$ cat src/rtl/mem_port_arbiter_pkg.sv
// Shared encodings and helpers for the I/D memory port arbiter.
package mem_port_arbiter_pkg;

  typedef enum logic [1:0] {
    OWN_NONE = 2'd0,
    OWN_I    = 2'd1,
    OWN_D    = 2'd2
  } owner_t;

  typedef enum logic {
    ST_IDLE = 1'b0,
    ST_WAIT = 1'b1
  } state_t;

  // A latency of 1 needs no down-count, but keep at least one counter bit.
  function automatic int lat_cnt_w(input int lat);
    return (lat > 1) ? $clog2(lat) : 1;
  endfunction

endpackage

$ cat src/rtl/mem_lat_counter.sv
// Read-latency timer: loaded with LATENCY-1 on a grant, counts down to zero.
module mem_lat_counter
  import mem_port_arbiter_pkg::*;
#(
  parameter int LATENCY = 1
) (
  input  logic clk,
  input  logic rst,
  input  logic load,
  output logic zero
);

  localparam int CNT_W = lat_cnt_w(LATENCY);
  localparam logic [CNT_W-1:0] LOAD_VAL = CNT_W'(LATENCY - 1);

  logic [CNT_W-1:0] cnt_r;

  // Down-counter that parks at zero until the next load.
  always_ff @(posedge clk or posedge rst) begin
    if (rst) begin
      cnt_r <= '0;
    end else if (load) begin
      cnt_r <= LOAD_VAL;
    end else if (cnt_r != '0) begin
      cnt_r <= cnt_r - CNT_W'(1);
    end else begin
      cnt_r <= cnt_r;
    end
  end

  assign zero = (cnt_r == '0);

endmodule

$ cat src/rtl/mem_port_arbiter.sv
// Shares one synchronous memory port between fetch (I) and load/store (D),
// D priority with a starvation guard for I, one transaction outstanding.
module mem_port_arbiter
  import mem_port_arbiter_pkg::*;
#(
  parameter int ADDR_W     = 32,
  parameter int DATA_W     = 32,
  parameter int LATENCY    = 1,
  parameter int STARVE_MAX = 4
) (
  input  logic              clk,
  input  logic              rst,
  input  logic              i_req,
  input  logic [ADDR_W-1:0] i_addr,
  output logic              i_gnt,
  output logic              i_valid,
  output logic [DATA_W-1:0] i_rdata,
  input  logic              d_req,
  input  logic              d_we,
  input  logic [ADDR_W-1:0] d_addr,
  input  logic [DATA_W-1:0] d_wdata,
  output logic              d_gnt,
  output logic              d_valid,
  output logic [DATA_W-1:0] d_rdata,
  output logic              mem_en,
  output logic              mem_we,
  output logic [ADDR_W-1:0] mem_addr,
  output logic [DATA_W-1:0] mem_wdata,
  input  logic [DATA_W-1:0] mem_rdata,
  output logic              busy
);

  localparam int STARVE_W = $clog2(STARVE_MAX + 1);
  localparam logic [STARVE_W-1:0] STARVE_LIM = STARVE_W'(STARVE_MAX);

  state_t              state_r, state_nx_s;
  owner_t              owner_r, owner_nx_s;
  logic [STARVE_W-1:0] starve_cnt_r;
  logic                lat_zero_s;
  logic                window_s;
  logic                done_s;
  logic                grant_i_s;
  logic                grant_d_s;

  mem_lat_counter #(.LATENCY(LATENCY)) u_lat (
    .clk  (clk),
    .rst  (rst),
    .load (grant_i_s | grant_d_s),
    .zero (lat_zero_s)
  );

  // Grant window and arbitration; rst masks the Mealy grants so outputs drop at once.
  always_comb begin
    done_s    = (state_r == ST_WAIT) && lat_zero_s;
    window_s  = !rst && ((state_r == ST_IDLE) || done_s);
    grant_d_s = window_s && d_req && !(i_req && (starve_cnt_r == STARVE_LIM));
    grant_i_s = window_s && i_req && !grant_d_s;
  end

  // Next-state and ownership.
  always_comb begin
    state_nx_s = state_r;
    owner_nx_s = owner_r;
    case (state_r)
      ST_IDLE: begin
        if (grant_d_s || grant_i_s) begin
          state_nx_s = ST_WAIT;
          owner_nx_s = grant_d_s ? OWN_D : OWN_I;
        end else begin
          state_nx_s = ST_IDLE;
          owner_nx_s = OWN_NONE;
        end
      end
      ST_WAIT: begin
        if (grant_d_s || grant_i_s) begin
          state_nx_s = ST_WAIT;
          owner_nx_s = grant_d_s ? OWN_D : OWN_I;
        end else if (done_s) begin
          state_nx_s = ST_IDLE;
          owner_nx_s = OWN_NONE;
        end else begin
          state_nx_s = ST_WAIT;
          owner_nx_s = owner_r;
        end
      end
      default: begin
        state_nx_s = ST_IDLE;
        owner_nx_s = OWN_NONE;
      end
    endcase
  end

  // State and owner registers.
  always_ff @(posedge clk or posedge rst) begin
    if (rst) begin
      state_r <= ST_IDLE;
      owner_r <= OWN_NONE;
    end else begin
      state_r <= state_nx_s;
      owner_r <= owner_nx_s;
    end
  end

  // Count D wins while I waits; any cycle without i_req forgives the debt.
  always_ff @(posedge clk or posedge rst) begin
    if (rst) begin
      starve_cnt_r <= '0;
    end else if (!i_req || grant_i_s) begin
      starve_cnt_r <= '0;
    end else if (grant_d_s && (starve_cnt_r != STARVE_LIM)) begin
      starve_cnt_r <= starve_cnt_r + STARVE_W'(1);
    end else begin
      starve_cnt_r <= starve_cnt_r;
    end
  end

  // Memory-side routing from the winner and completion steering back to the owner.
  always_comb begin
    i_gnt     = grant_i_s;
    d_gnt     = grant_d_s;
    mem_en    = grant_i_s | grant_d_s;
    mem_we    = 1'b0;
    mem_addr  = '0;
    mem_wdata = '0;
    if (grant_d_s) begin
      mem_we    = d_we;
      mem_addr  = d_addr;
      mem_wdata = d_wdata;
    end else if (grant_i_s) begin
      mem_addr  = i_addr;
    end else begin
      mem_we    = 1'b0;
    end
    i_valid = !rst && done_s && (owner_r == OWN_I);
    d_valid = !rst && done_s && (owner_r == OWN_D);
    i_rdata = i_valid ? mem_rdata : '0;
    d_rdata = d_valid ? mem_rdata : '0;
    busy    = !rst && (state_r == ST_WAIT);
  end

endmodule
$ cat config.mk
export PLATFORM = asap7
export DESIGN_NAME = mem_port_arbiter
export DESIGN_NICKNAME = d
export VERILOG_FILES = /design/src/rtl/mem_port_arbiter_pkg.sv /design/src/rtl/mem_lat_counter.sv /design/src/rtl/mem_port_arbiter.sv
export SDC_FILE = /design/constraint.sdc
export NUM_CORES = 1
export LEC_CHECK = 0
export ABC_AREA = 1
export ABC_CLOCK_PERIOD_IN_PS = 331
export BUFFER_PORTS_ARGS = -buffer_cell BUFx2_ASAP7_75t_R
export CAP_MARGIN = 0
export CORE_UTILIZATION = 36
export CORNER = TC
export DETAILED_ROUTE_END_ITERATION = 16
export GPL_TIMING_DRIVEN = 1
export HOLD_SLACK_MARGIN = 8.0
export PLACE_DENSITY = 0.87
export SLEW_MARGIN = 20
export SYNTH_ARGS = -nofsm -noshare
export SYNTH_HDL_FRONTEND = slang
export SYNTH_SLANG_ARGS = --single-unit
$ cat constraint.sdc
# times in ps, capacitances in fF
create_clock -name clk -period 331 [get_ports clk]
set_input_delay 66.2 -clock clk [delete_from_list [all_inputs] [get_ports clk]]
set_output_delay 66.2 -clock clk [all_outputs]
set_load 1 [all_outputs]
# --- After elaboration in Yosys (flattened, before gate mapping) ---
# Cells that the tools add are included.
classes:
  n_eq_ne: 5
  n_addsub: 2
  n_bitwise: 3
  reduce_logical: 20
  muxes: 19
op_table:
  columns: ["cell", "n"]
  rows:
  - ["$mux W32", 5]
  - ["$logic_and A1 B1 Y1", 12]
  - ["$mux W2", 4]
  - ["$mux W1", 6]
  - ["$mux W3", 2]
  - ["$logic_not A1 Y1", 4]
  - ["$pmux W2 S2", 1]
  - ["$add A3 B1 Y3 const B", 1]
  - ["$eq A3 B3 Y1 const B", 1]
  - ["$logic_or A1 B1 Y1", 3]
  - ["$ne A3 B1 Y1 const B", 1]
  - ["$ne A3 B3 Y1 const B", 1]
  - ["$eq A2 B1 Y1 const B", 1]
  - ["$eq A2 B2 Y1 const B", 1]
  - ["$not A1 Y1", 2]
  - ["$pmux W1 S2", 1]
  - ["$reduce_bool A2 Y1", 1]
  - ["$or A1 B1 Y1", 1]
  - ["$sub A1 B1 Y1 const B", 1]
word_totals:
  out_inout_bits: 135
  regBits: 7
  word_cells: 53
  in_bits: 133

# --- Depth between registers and ports, before layout ---
# Gate-level depths: netlist of the first run.
logic_depth:
  word_depth: 11
  mapped_depth: 8
  ltp_nobuf: 5

# --- Cells and area by module ---
# Synthesis of the first run repeated with hierarchy kept, for this count alone.
hier_totals:
  cells_unflattened: 266
  area_unflattened_um2: 26.813
modules_own_cells:
  columns: ["module", "n_inst", "seq_area_each_um2", "cells_each", "area_per_inst_um2"]
  rows:
  - ["mem_port_arbiter", 1, 2.274, 264, 26.696]
  - ["mem_lat_counter", 1, 0.000, 2, 0.117]

# --- Least setup slack after synthesis of the first run ---
# OpenSTA, ideal clock, no wires.
synth_path:
  path_type: "input to output"
  startpoint: "in rst"
  endpoint: "out mem_wdata[14]"
  path_slack_ps: 53.6
  required_ps: 264.8
  stages: 7
  t_arrival_ps: 211.2
  path_buffers: 3
  cell_sequence: "BUFx6f INVx4 NAND2x2 AOI21x1 BUFx6f BUFx4f OA21x2"
synth_between:
  elab_chain_len: 5
synth_lines:
  columns: ["element", "line", "text"]
  rows:
  - ["start, declared", "mem_port_arbiter.sv:12", "input logic rst,"]
  - ["$logic_not A1 Y1", "mem_port_arbiter.sv:55", "window_s = !rst && ((state_r == ST_IDLE) || done_s);"]
  - ["$logic_and A1 B1 Y1", "mem_port_arbiter.sv:55", null]
  - ["$logic_and A1 B1 Y1 (2 in series)", "mem_port_arbiter.sv:56", "grant_d_s = window_s && d_req && !(i_req && (starve_cnt_r == STARVE_LIM));"]
  - ["$mux W32", "mem_port_arbiter.sv:125", "if (grant_d_s) begin"]
  - ["end, declared", "mem_port_arbiter.sv:28", "output logic [DATA_W-1:0] mem_wdata,"]
# No other way between the ends.

# --- Final worst setup path of the first run ---
layout_path:
  startpoint: "reg starve_cnt_r[1]"
  endpoint: "out mem_wdata[19]"
layout_between:
  elab_chain_len: 5
layout_lines:
  columns: ["element", "line", "text"]
  rows:
  - ["start, declared", "mem_port_arbiter.sv:38", "logic [STARVE_W-1:0] starve_cnt_r;"]
  - ["start signal, assigned", "mem_port_arbiter.sv:111", "starve_cnt_r <= starve_cnt_r + STARVE_W'(1);"]
  - ["start signal, assigned", "mem_port_arbiter.sv:113", "starve_cnt_r <= starve_cnt_r;"]
  - ["$eq A3 B3 Y1", "mem_port_arbiter.sv:56", null]
  - ["$logic_and A1 B1 Y1", "mem_port_arbiter.sv:56", null]
  - ["$logic_not A1 Y1", "mem_port_arbiter.sv:56", null]
  - ["$logic_and A1 B1 Y1", "mem_port_arbiter.sv:56", null]
  - ["$mux W32", "mem_port_arbiter.sv:125", null]
# No other way between the ends.

==> results of run 1 <==
worst max-delay path by stage:
stage | startpoint | to | slack (ps) | cells past startpoint
2_1_floorplan | rst | mem_wdata[14] | 54 | 7
5_1_grt | starve_cnt_r[1] | mem_addr[4] | -3 | 7
4_1_cts | starve_cnt_r[1] | mem_addr[4] | 5 | 7
3_3_place_gp | rst | mem_addr[26] | 23 | 8
3_5_place_dp | rst | mem_addr[4] | 20 | 8
6_report | starve_cnt_r[1] | mem_wdata[19] | 6 | 6
power breakdown:
| group | total, uW | internal (uW) | switching [uW] |
|---|---|---|---|
| Combinational | 132 | 69.2 | 62.2 |
| Sequential | 23.0 | 20.4 | 2.58 |
| Clock | 16.7 | 9.18 | 7.55 |
| Total | 171 | 98.8 | 72.4 |
critical path: stages (launching register included):
cell and delay (ps):
DFFASRHQNx1 67, NAND2x1 23, INVx1 12, AOI21x1 20, BUFx10 38, OA21x2 33
BUFx2 19
kinds of logic (layout without fill, tap and decap cells):
family	count (synthesis)	count (layout)	share of synthesized area, %
AND/OR/NAND/NOR	142	142	52.2
buffers and inverters	37	293	11.1
other	1	6	0.153
flip-flops	6	6	7.95
AO/OA/AOI/OAI	72	72	27.5
XOR/XNOR	2	2	1.12
what timing repair did:
item / CTS / global route
setup endpoints to repair: 47 / 47
pin swaps: 0 / 1
gates resized for setup: 0 / 0
setup buffers: 1 / 1
area by class of cell:
| cell class | instances | area share (%) |
|---|---|---|
| timing repair buffer | 282 | 43.1 |
| clock buffer | 3 | 0.442 |
| tie | 6 | 0.531 |
| sequential | 6 | 4.60 |
| tap | 64 | 3.78 |
| inverter | 8 | 0.796 |
| multi-input combinational | 216 | 46.8 |
flip-flops by register name, summed over array words and instances, names as in the netlist:
| register | cells |
|---|---|
| state_r | 1 |
| starve_cnt_r | 3 |
| owner_r | 2 |
layout by cell type (no fill, tap or decap), drive strengths merged, types with 4 or more instances in the layout:
master     synthesis  layout
AND2              66      66
AOI21              4       4
DFFASRHQN          6       6
TIEHI              1       6
NAND3             32      32
OAI21             33      33
INV                8       8
BUF               29     285
OA21              33      33
NAND2             36      36
NOR2               6       6
layer usage:
metal | vias up | global-route usage [%] | part of all wire, %
M4 | 150 | 6.62 | 15
M3 | 323 | 21.4 | 45
M2 | 1650 | 19.3 | 30
M1 | 1364 | - | -
M7 | - | 0 | 0
M6 | 0 | 0 | 0
M5 | 0 | 6.74 | 11
per-stage QoR:
step / setup TNS [ps] / instance area [um^2] / util (%) / std cells / hold WS (ps)
2_1_floorplan: 0 / 28.8 / - / 265 / 63.7
3_3_place_gp: 0 / 49.0 / 64.1 / 580 / 67.4
3_5_place_dp: 0 / 49.0 / 64.1 / 580 / 68.2
4_1_cts: 0 / 49.3 / 64.5 / 584 / 61.4
5_1_grt: -50.3 / 49.4 / 64.6 / 585 / 61.1
6_report: 0 / 49.4 / 64.6 / 585 / 61.5
==> impl_metrics.json, run 1 <==
{
  "cts.clk_slew.worst_paths_ps": 11,
  "multi_input_area_um2": 23.1,
  "ctsHoldBuffers": 0,
  "clockBufferDepth": 2,
  "clock_sinks": 6,
  "grt_pass1_wl_um": 1720,
  "netlist_instances": 260,
  "worst_slack_ps": 5.57,
  "port_buffers": 267,
  "avgRoutedWirePerCell_um": 1.89,
  "viasPerCell": 5.96,
  "hold_path.class": "in2reg",
  "grt_max_degree": 48,
  "hold_viol": 0,
  "syn_avg_cell_area_um2": 0.110,
  "yosysWarnings": 1,
  "wirelength_m2_um": 326,
  "cts_tree": "done",
  "power_density_nw_per_um2": 3460,
  "ir_drop_mv": 0.916,
  "postSynth.asyncResetShare_pct": 100,
  "synth_area_leaders": "AND2x2, NAND3x1, OAI21x1",
  "detailed_place_hpwl_um": 984,
  "synth_top_cells_by_count": "AND2x2, NAND2x1, OA21x2, OAI21x1, NAND3x1",
  "syn_to_final_growth_pct": 72.8,
  "period_share_pct": 98.3,
  "maxCapViolCount": 0,
  "num_rows": 32,
  "whs_path_depth": 2,
  "ff2ff_path_depth": 6,
  "cp-start-kind": "register",
  "core_area_um2": 76.5,
  "firstDrtPassIters": 4,
  "num_vias": 3487,
  "cp-end-kind": "output port",
  "r2r_start": "starve_cnt_r[1]",
  "htreeDepth": 1,
  "design.portCount": 268,
  "worstPathRequired_ps": 265,
  "drcViolationCount": 0,
  "synth.top_cell.area_share_pct": 20.2,
  "cp.arrival_ps": 259,
  "regArea_um2": 2.27,
  "gp_congestion": 0.578,
  "power_uw": 171,
  "synth_most_common_cell": "AND2x2",
  "n_fill_cell": 409,
  "antennaDiodeCount": 0,
  "finalClockSkew_ps": 2.15,
  "tightest_slew_ps": 77.2,
  "clock-root-buffer": "BUFx2",
  "r2r_slack_ps": 122,
  "path_max_fanout": 47,
  "max_slew_margin_pct": 75.9,
  "ys_types": 20,
  "drive_gt1_share_pct": 74.9,
  "holdPathEnd": "state_r",
  "rsz0062_at_grt": "yes",
  "fmax_mhz": 3070,
  "die_y_um": 10.9,
  "grt_overflow": 0,
  "clock_latency_ps": 36,
  "die_w_um": 10.9,
  "p_leak_uw": 0.0511,
  "antenna_left": 0,
  "routed_wirelength_um": 1100,
  "finalSetupViolCount": 0,
  "first_iter_violations": 47,
  "wl_m3_um": 497,
  "synth_seq_cells": 6,
  "r2r-end": "starve_cnt_r[2]",
  "synth_top_flop_cell": "DFFASRHQNx1",
  "status": "complete, no violations",
  "dp_worst_setup_slack_ps": 20.0,
  "min_from": "d_req",
  "syn_area_um2": 28.6,
  "period_needed_ps": 325,
  "dr_wl_m4_um": 161,
  "numCtsBuffers": 3,
  "ys_seq_area_share_pct": 7.95,
  "drv_slew": 0,
  "start_util_pct": 37.4,
  "track_usage_pct": 11.0,
  "grt_pass1_vias": 3572,
  "layout.nets": 656,
  "critical_path_class": "reg2out",
  "synth_top_area_cell": "AND2x2",
  "die_area_um2": 119
}
No activity file was read; power rests on OpenSTA's default activity.
==> run 2, diff against run 1 <==
CAP_MARGIN = unset   (was 0)
CORE_UTILIZATION = 30   (was 36)
PLACE_DENSITY = 0.76   (was 0.87)
==> impl_metrics.json, run 2 (synthesized netlist as in run 1, its figures left out) <==
{
  "cp-start-kind": "register",
  "first_iter_violations": 75,
  "grt_max_degree": 69,
  "start_util_pct": 31.1,
  "gp_congestion": 0.575,
  "period_needed_ps": 328,
  "htreeDepth": 1,
  "firstDrtPassIters": 3,
  "clockBufferDepth": 2,
  "die_area_um2": 138,
  "drv_slew": 0,
  "endpoint": "mem_addr[3]",
  "fmax_mhz": 3050,
  "layout.nets": 664,
  "dp_worst_setup_slack_ps": 23.3,
  "tightest_slew_ps": 72.6,
  "worstPathRequired_ps": 265,
  "maxCapViolCount": 0,
  "path_max_fanout": 34,
  "max_stage_delay_ps": 63,
  "port_buffers": 267,
  "r2r_slack_ps": 113,
  "top_register": "starve_cnt_r",
  "r2r-end": "starve_cnt_r[2]",
  "drive_gt1_share_pct": 76.0,
  "grt_pass1_vias": 3532,
  "antenna_left": 0,
  "reg_top3": "starve_cnt_r (3), owner_r (2), state_r (1)",
  "die_w_um": 11.8,
  "detailed_place_hpwl_um": 962,
  "path_cells": "NAND2x1 -> INVx1 -> AOI21x1 -> BUFx16f -> OAI21x1 -> NAND2x1 -> BUFx2",
  "finish.utilization_pct": 56.4,
  "status": "complete, no violations",
  "num_vias": 3454,
  "hold_path.class": "in2async",
  "syn_to_final_growth_pct": 81.2,
  "ir_drop_mv": 1.15,
  "num_rows": 35,
  "cts.clk_slew.worst_paths_ps": 11,
  "hold_viol": 0,
  "grt_overflow": 0,
  "critPathTopFamily": "buffers and inverters",
  "avgRoutedWirePerCell_um": 1.83,
  "grt_pass1_wl_um": 1650,
  "cp.depth": 7,
  "die_y_um": 11.8,
  "finalNonFillerCells": 599,
  "p_leak_uw": 0.0551,
  "critical_path_class": "reg2out",
  "finalClockSkew_ps": 1.42,
  "placedCellCount": 589,
  "final_common_cell": "BUFx2",
  "worst-path-buf-inv": 3,
  "rsz0062_at_grt": "yes",
  "ff2ff_path_depth": 6,
  "routed_wirelength_um": 1100,
  "startpoint": "starve_cnt_r[1]",
  "design.portCount": 268,
  "track_usage_pct": 8.99,
  "layout_common_cells": "BUFx2, AND2x2, BUFx3",
  "viasPerCell": 5.77,
  "antennaDiodeCount": 0,
  "core_area_um2": 91.9,
  "clock_sinks": 6,
  "r2r_start": "starve_cnt_r[1]",
  "max_slew_margin_pct": 77.3,
  "power_uw": 181,
  "numCtsBuffers": 3,
  "drcViolationCount": 0,
  "largest_reg_flops": 3,
  "clock-root-buffer": "BUFx2",
  "clock_latency_ps": 35,
  "slowest_stage": "DFFASRHQNx1",
  "period_share_pct": 99.0,
  "crit_path_frequent_cell": "NAND2x1",
  "cts_tree": "done",
  "cp.arrival_ps": 262,
  "power_density_nw_per_um2": 3500,
  "cp-end-kind": "output port",
  "worst_slack_ps": 3.28,
  "finalSetupViolCount": 0
}
==> run 2: changes by cell type in the layout (fill, tap and decap cells not counted) <==
cell / previous run / this run
BUFx10: 2 / 0
BUFx3: 8 / 41
BUFx6f: 5 / 9
NAND3x1: 32 / 28
BUFx16f: 0 / 1
BUFx2: 270 / 241
BUFx24: 0 / 1
NAND3x2: 0 / 4
==> run 2: cell type report <==
type,count,area [um^2]
Tap cell,70,2.04
Timing Repair Buffer,290,23.0
Sequential cell,6,2.27
Fill cell,480,40.0
Clock buffer,3,0.219
Multi-Input combinational cell,216,23.6
Tie cell,6,0.262
Inverter,8,0.394
==> run 2: how the worst min path moves through the flow <==
stage / startpoint / cells past startpoint / to
2_1_floorplan: starve_cnt_r[0] / 1 / starve_cnt_r[0]
3_3_place_gp: starve_cnt_r[0] / 1 / starve_cnt_r[0]
3_5_place_dp: starve_cnt_r[0] / 1 / starve_cnt_r[0]
4_1_cts: rst / 3 / owner_r[1]
5_1_grt: rst / 3 / owner_r[1]
6_report: rst / 3 / owner_r[1]
==> run 2: per-stage QoR <==
stage | cell area [um^2] | setup TNS (ps) | hold slack [ps]
2_1_floorplan | 28.8 | 0 | 63.7
3_3_place_gp | 49.8 | 0 | 66.1
3_5_place_dp | 49.8 | 0 | 68.2
4_1_cts | 50.1 | 0 | 57.6
5_1_grt | 51.8 | -216 | 56.6
6_report | 51.8 | 0 | 58.1
==> run 2: layer usage <==
layer / global-route usage (%) / wire length, um
M3: 17.2 / 477
M4: 6.43 / 189
M5: 5.39 / 126
M2: 15.6 / 305
M7: 0 / 0
M6: 0 / 0
==> run 2: report_power, final <==
| part | internal (uW) | total [uW] | leakage [uW] | switching (uW) |
|---|---|---|---|---|
| combinational | 77.6 | 142 | 0.0539 | 64.8 |
| sequential | 20.4 | 22.9 | 0.000957 | 2.54 |
| clock | 9.15 | 16.1 | 0.000205 | 6.94 |
==> run 2: worst min-delay path: stages <==
cell	delay, ps
BUFx2	23
INVx4	10
BUFx3	22
==> run 2: timing repair <==
item                       in CTS  in global routing
hold buffers                    0                  0
gates cloned                    0                  2
pin swaps                       0                 19
setup endpoints to repair      58                 62
setup buffers                   1                  4
resized for setup               0                 34
==> run 3, diff against run 2 <==
CELL_PAD_IN_SITES_DETAIL_PLACEMENT = 1   (was unset)
CELL_PAD_IN_SITES_GLOBAL_PLACEMENT = 2   (was unset)
CORE_UTILIZATION = 17   (was 30)
PLACE_DENSITY = 0.87   (was 0.76)
==> impl_metrics.json, run 3 (synthesized netlist as in run 1, its figures left out) <==
{
  "antennaDiodeCount": 0,
  "htreeDepth": 1,
  "top_usage_layer": "M3",
  "design.portCount": 268,
  "track_usage_pct": 6.85,
  "drv_slew": 0,
  "path_cells": "NAND2x1 -> INVx1 -> AOI21x1 -> BUFx6f -> BUFx6f -> OA21x2 -> BUFx2",
  "avgRoutedWirePerCell_um": 2.12,
  "reg_top3": "starve_cnt_r (3), owner_r (2), state_r (1)",
  "syn_to_final_growth_pct": 83.2,
  "cp-start-kind": "register",
  "fin_setup_tns_ps": -0.766,
  "max_slew_margin_pct": 79.1,
  "whs_ps": 44.8,
  "detailed_place_hpwl_um": 1160,
  "antenna_left": 0,
  "slowest_stage": "DFFASRHQNx1",
  "drive_gt1_share_pct": 75.2,
  "start_util_pct": 17.5,
  "period_needed_ps": 331,
  "path_max_fanout": 16,
  "grt_pass1_wl_um": 1980,
  "use_m3_pct": 12.8,
  "status": "finished, violations left",
  "cts_tree": "done",
  "ctsHoldBuffers": 0,
  "period_share_pct": 100,
  "largest_reg_flops": 3,
  "firstDrtPassIters": 4,
  "p_leak_uw": 0.0556,
  "clock_sinks": 6,
  "die_y_um": 15.0,
  "layout_common_cells": "BUFx2, AND2x2, BUFx3",
  "grt_overflow": 0,
  "cts.clk_slew.worst_paths_ps": 12,
  "worst_slack_ps": -0.457,
  "crit_path_frequent_cell": "BUFx6f",
  "gp_congestion": 0.579,
  "power_density_nw_per_um2": 3650,
  "rsz0062_at_grt": "yes",
  "die_area_um2": 224,
  "fmax_mhz": 3020,
  "routed_wirelength_um": 1320,
  "drcViolationCount": 0,
  "tightest_slew_ps": 66.9,
  "port_buffers": 267,
  "die_w_um": 15.0,
  "core_area_um2": 164,
  "m4_usage_pct": 4.30,
  "cp-end-kind": "output port",
  "maxCapViolCount": 0,
  "layout.nets": 664,
  "fin_area_um2": 52.4,
  "num_rows": 47,
  "max_stage_delay_ps": 66,
  "numCtsBuffers": 3,
  "hold_path.class": "in2async",
  "cp.arrival_ps": 265,
  "hold_viol": 0,
  "finalClockSkew_ps": 1.06,
  "grt_pass1_vias": 3764,
  "use_m2_pct": 12.6,
  "final_common_cell": "BUFx2",
  "ir_drop_mv": 1.03,
  "num_vias": 3489,
  "grt_max_degree": 35,
  "clockBufferDepth": 2,
  "clock_latency_ps": 45,
  "clock-root-buffer": "BUFx4",
  "critical_path_class": "reg2out",
  "first_iter_violations": 65,
  "finalSetupViolCount": 3,
  "top_register": "starve_cnt_r",
  "viasPerCell": 5.60,
  "violations": "negative setup slack",
  "placed_area_um2": 50.3,
  "n_fill_cell": 1065,
  "worstPathRequired_ps": 265
}
-- run 3: cell types whose count changed in the layout (fill, tap and decap cells not counted) --
| cell | delta |
|---|---|
| BUFx12f | +4 |
| BUFx4 | +3 |
| BUFx3 | +12 |
| BUFx2 | -17 |
| BUFx24 | -1 |
| NAND3x1 | +4 |
| BUFx16f | -1 |
| NAND3x2 | -4 |
-- run 3: worst paths after layout --
| path | start | endpoint | slack (ps) | cells past startpoint |
|---|---|---|---|---|
| max | starve_cnt_r[1] | mem_wdata[7] | -0.5 | 7 |
| min | rst | starve_cnt_r[0] | 45 | 3 |
| max reg2reg | starve_cnt_r[1] | starve_cnt_r[2] | 111 | 7 |
| min reg2reg | starve_cnt_r[0] | starve_cnt_r[0] | 90 | 3 |
| max in group asynchronous | rst | owner_r[0] | 267 | 3 |
| min in group clk | d_req | state_r | 53 | 2 |
-- run 3: area by class of cell --
class / instances / area, um^2 / share of cell area (%)
tie: 6 / 0.262 / 0.501
inverter: 8 / 0.394 / 0.751
timing repair buffer: 290 / 23.3 / 44.5
clock buffer: 3 / 0.306 / 0.584
multi-input combinational: 216 / 23.1 / 44.1
sequential: 6 / 2.27 / 4.34
tap: 94 / 2.74 / 5.23
-- run 3: layer usage --
| metal | wire length, um | vias up | share of wire [%] |
|---|---|---|---|
| M1 | - | 1380 | - |
| M2 | 425 | 1665 | 32 |
| M3 | 575 | 300 | 44 |
| M4 | 178 | 144 | 13 |
| M5 | 139 | 0 | 11 |
| M6 | 0 | 0 | 0 |
| M7 | 0 | - | 0 |
-- run 3: where the power goes --
part	internal [uW]	switching, uW
logic	78.9	65.3
registers	20.4	2.57
clock network	16.1	7.94
total	115	75.8
-- run 3: what timing repair did --
| item | 4_1_cts | 5_1_grt |
|---|---|---|
| pin swaps | 1 | 10 |
| resized for setup | 6 | 51 |
| cloned | 2 | 0 |
| setup buffers | 2 | 1 |
| setup endpoints to repair | 63 | 66 |
-- run 3: worst max-delay path, delay by kind of cell, from the launching register on --
family                 cells  cell delay, ps
buffers and inverters      4              86
DFF                        1              66
AOI/OAI and AO/OA          2              40
and+or+nand+nor            1              25
-- run 3: stage by stage --
| stage | cells | setup WS, ps | total power [uW] | utilization, % |
|---|---|---|---|---|
| after floorplan | 265 | 53.6 | 93.3 | - |
| after global placement | 615 | 24.5 | 154 | 30.7 |
| after detailed placement | 615 | 23.5 | 156 | 30.7 |
| after CTS | 622 | 0.572 | 184 | 31.2 |
| after global routing | 623 | -8.23 | 200 | 32.0 |
| final | 623 | -0.457 | 191 | 32.0 |
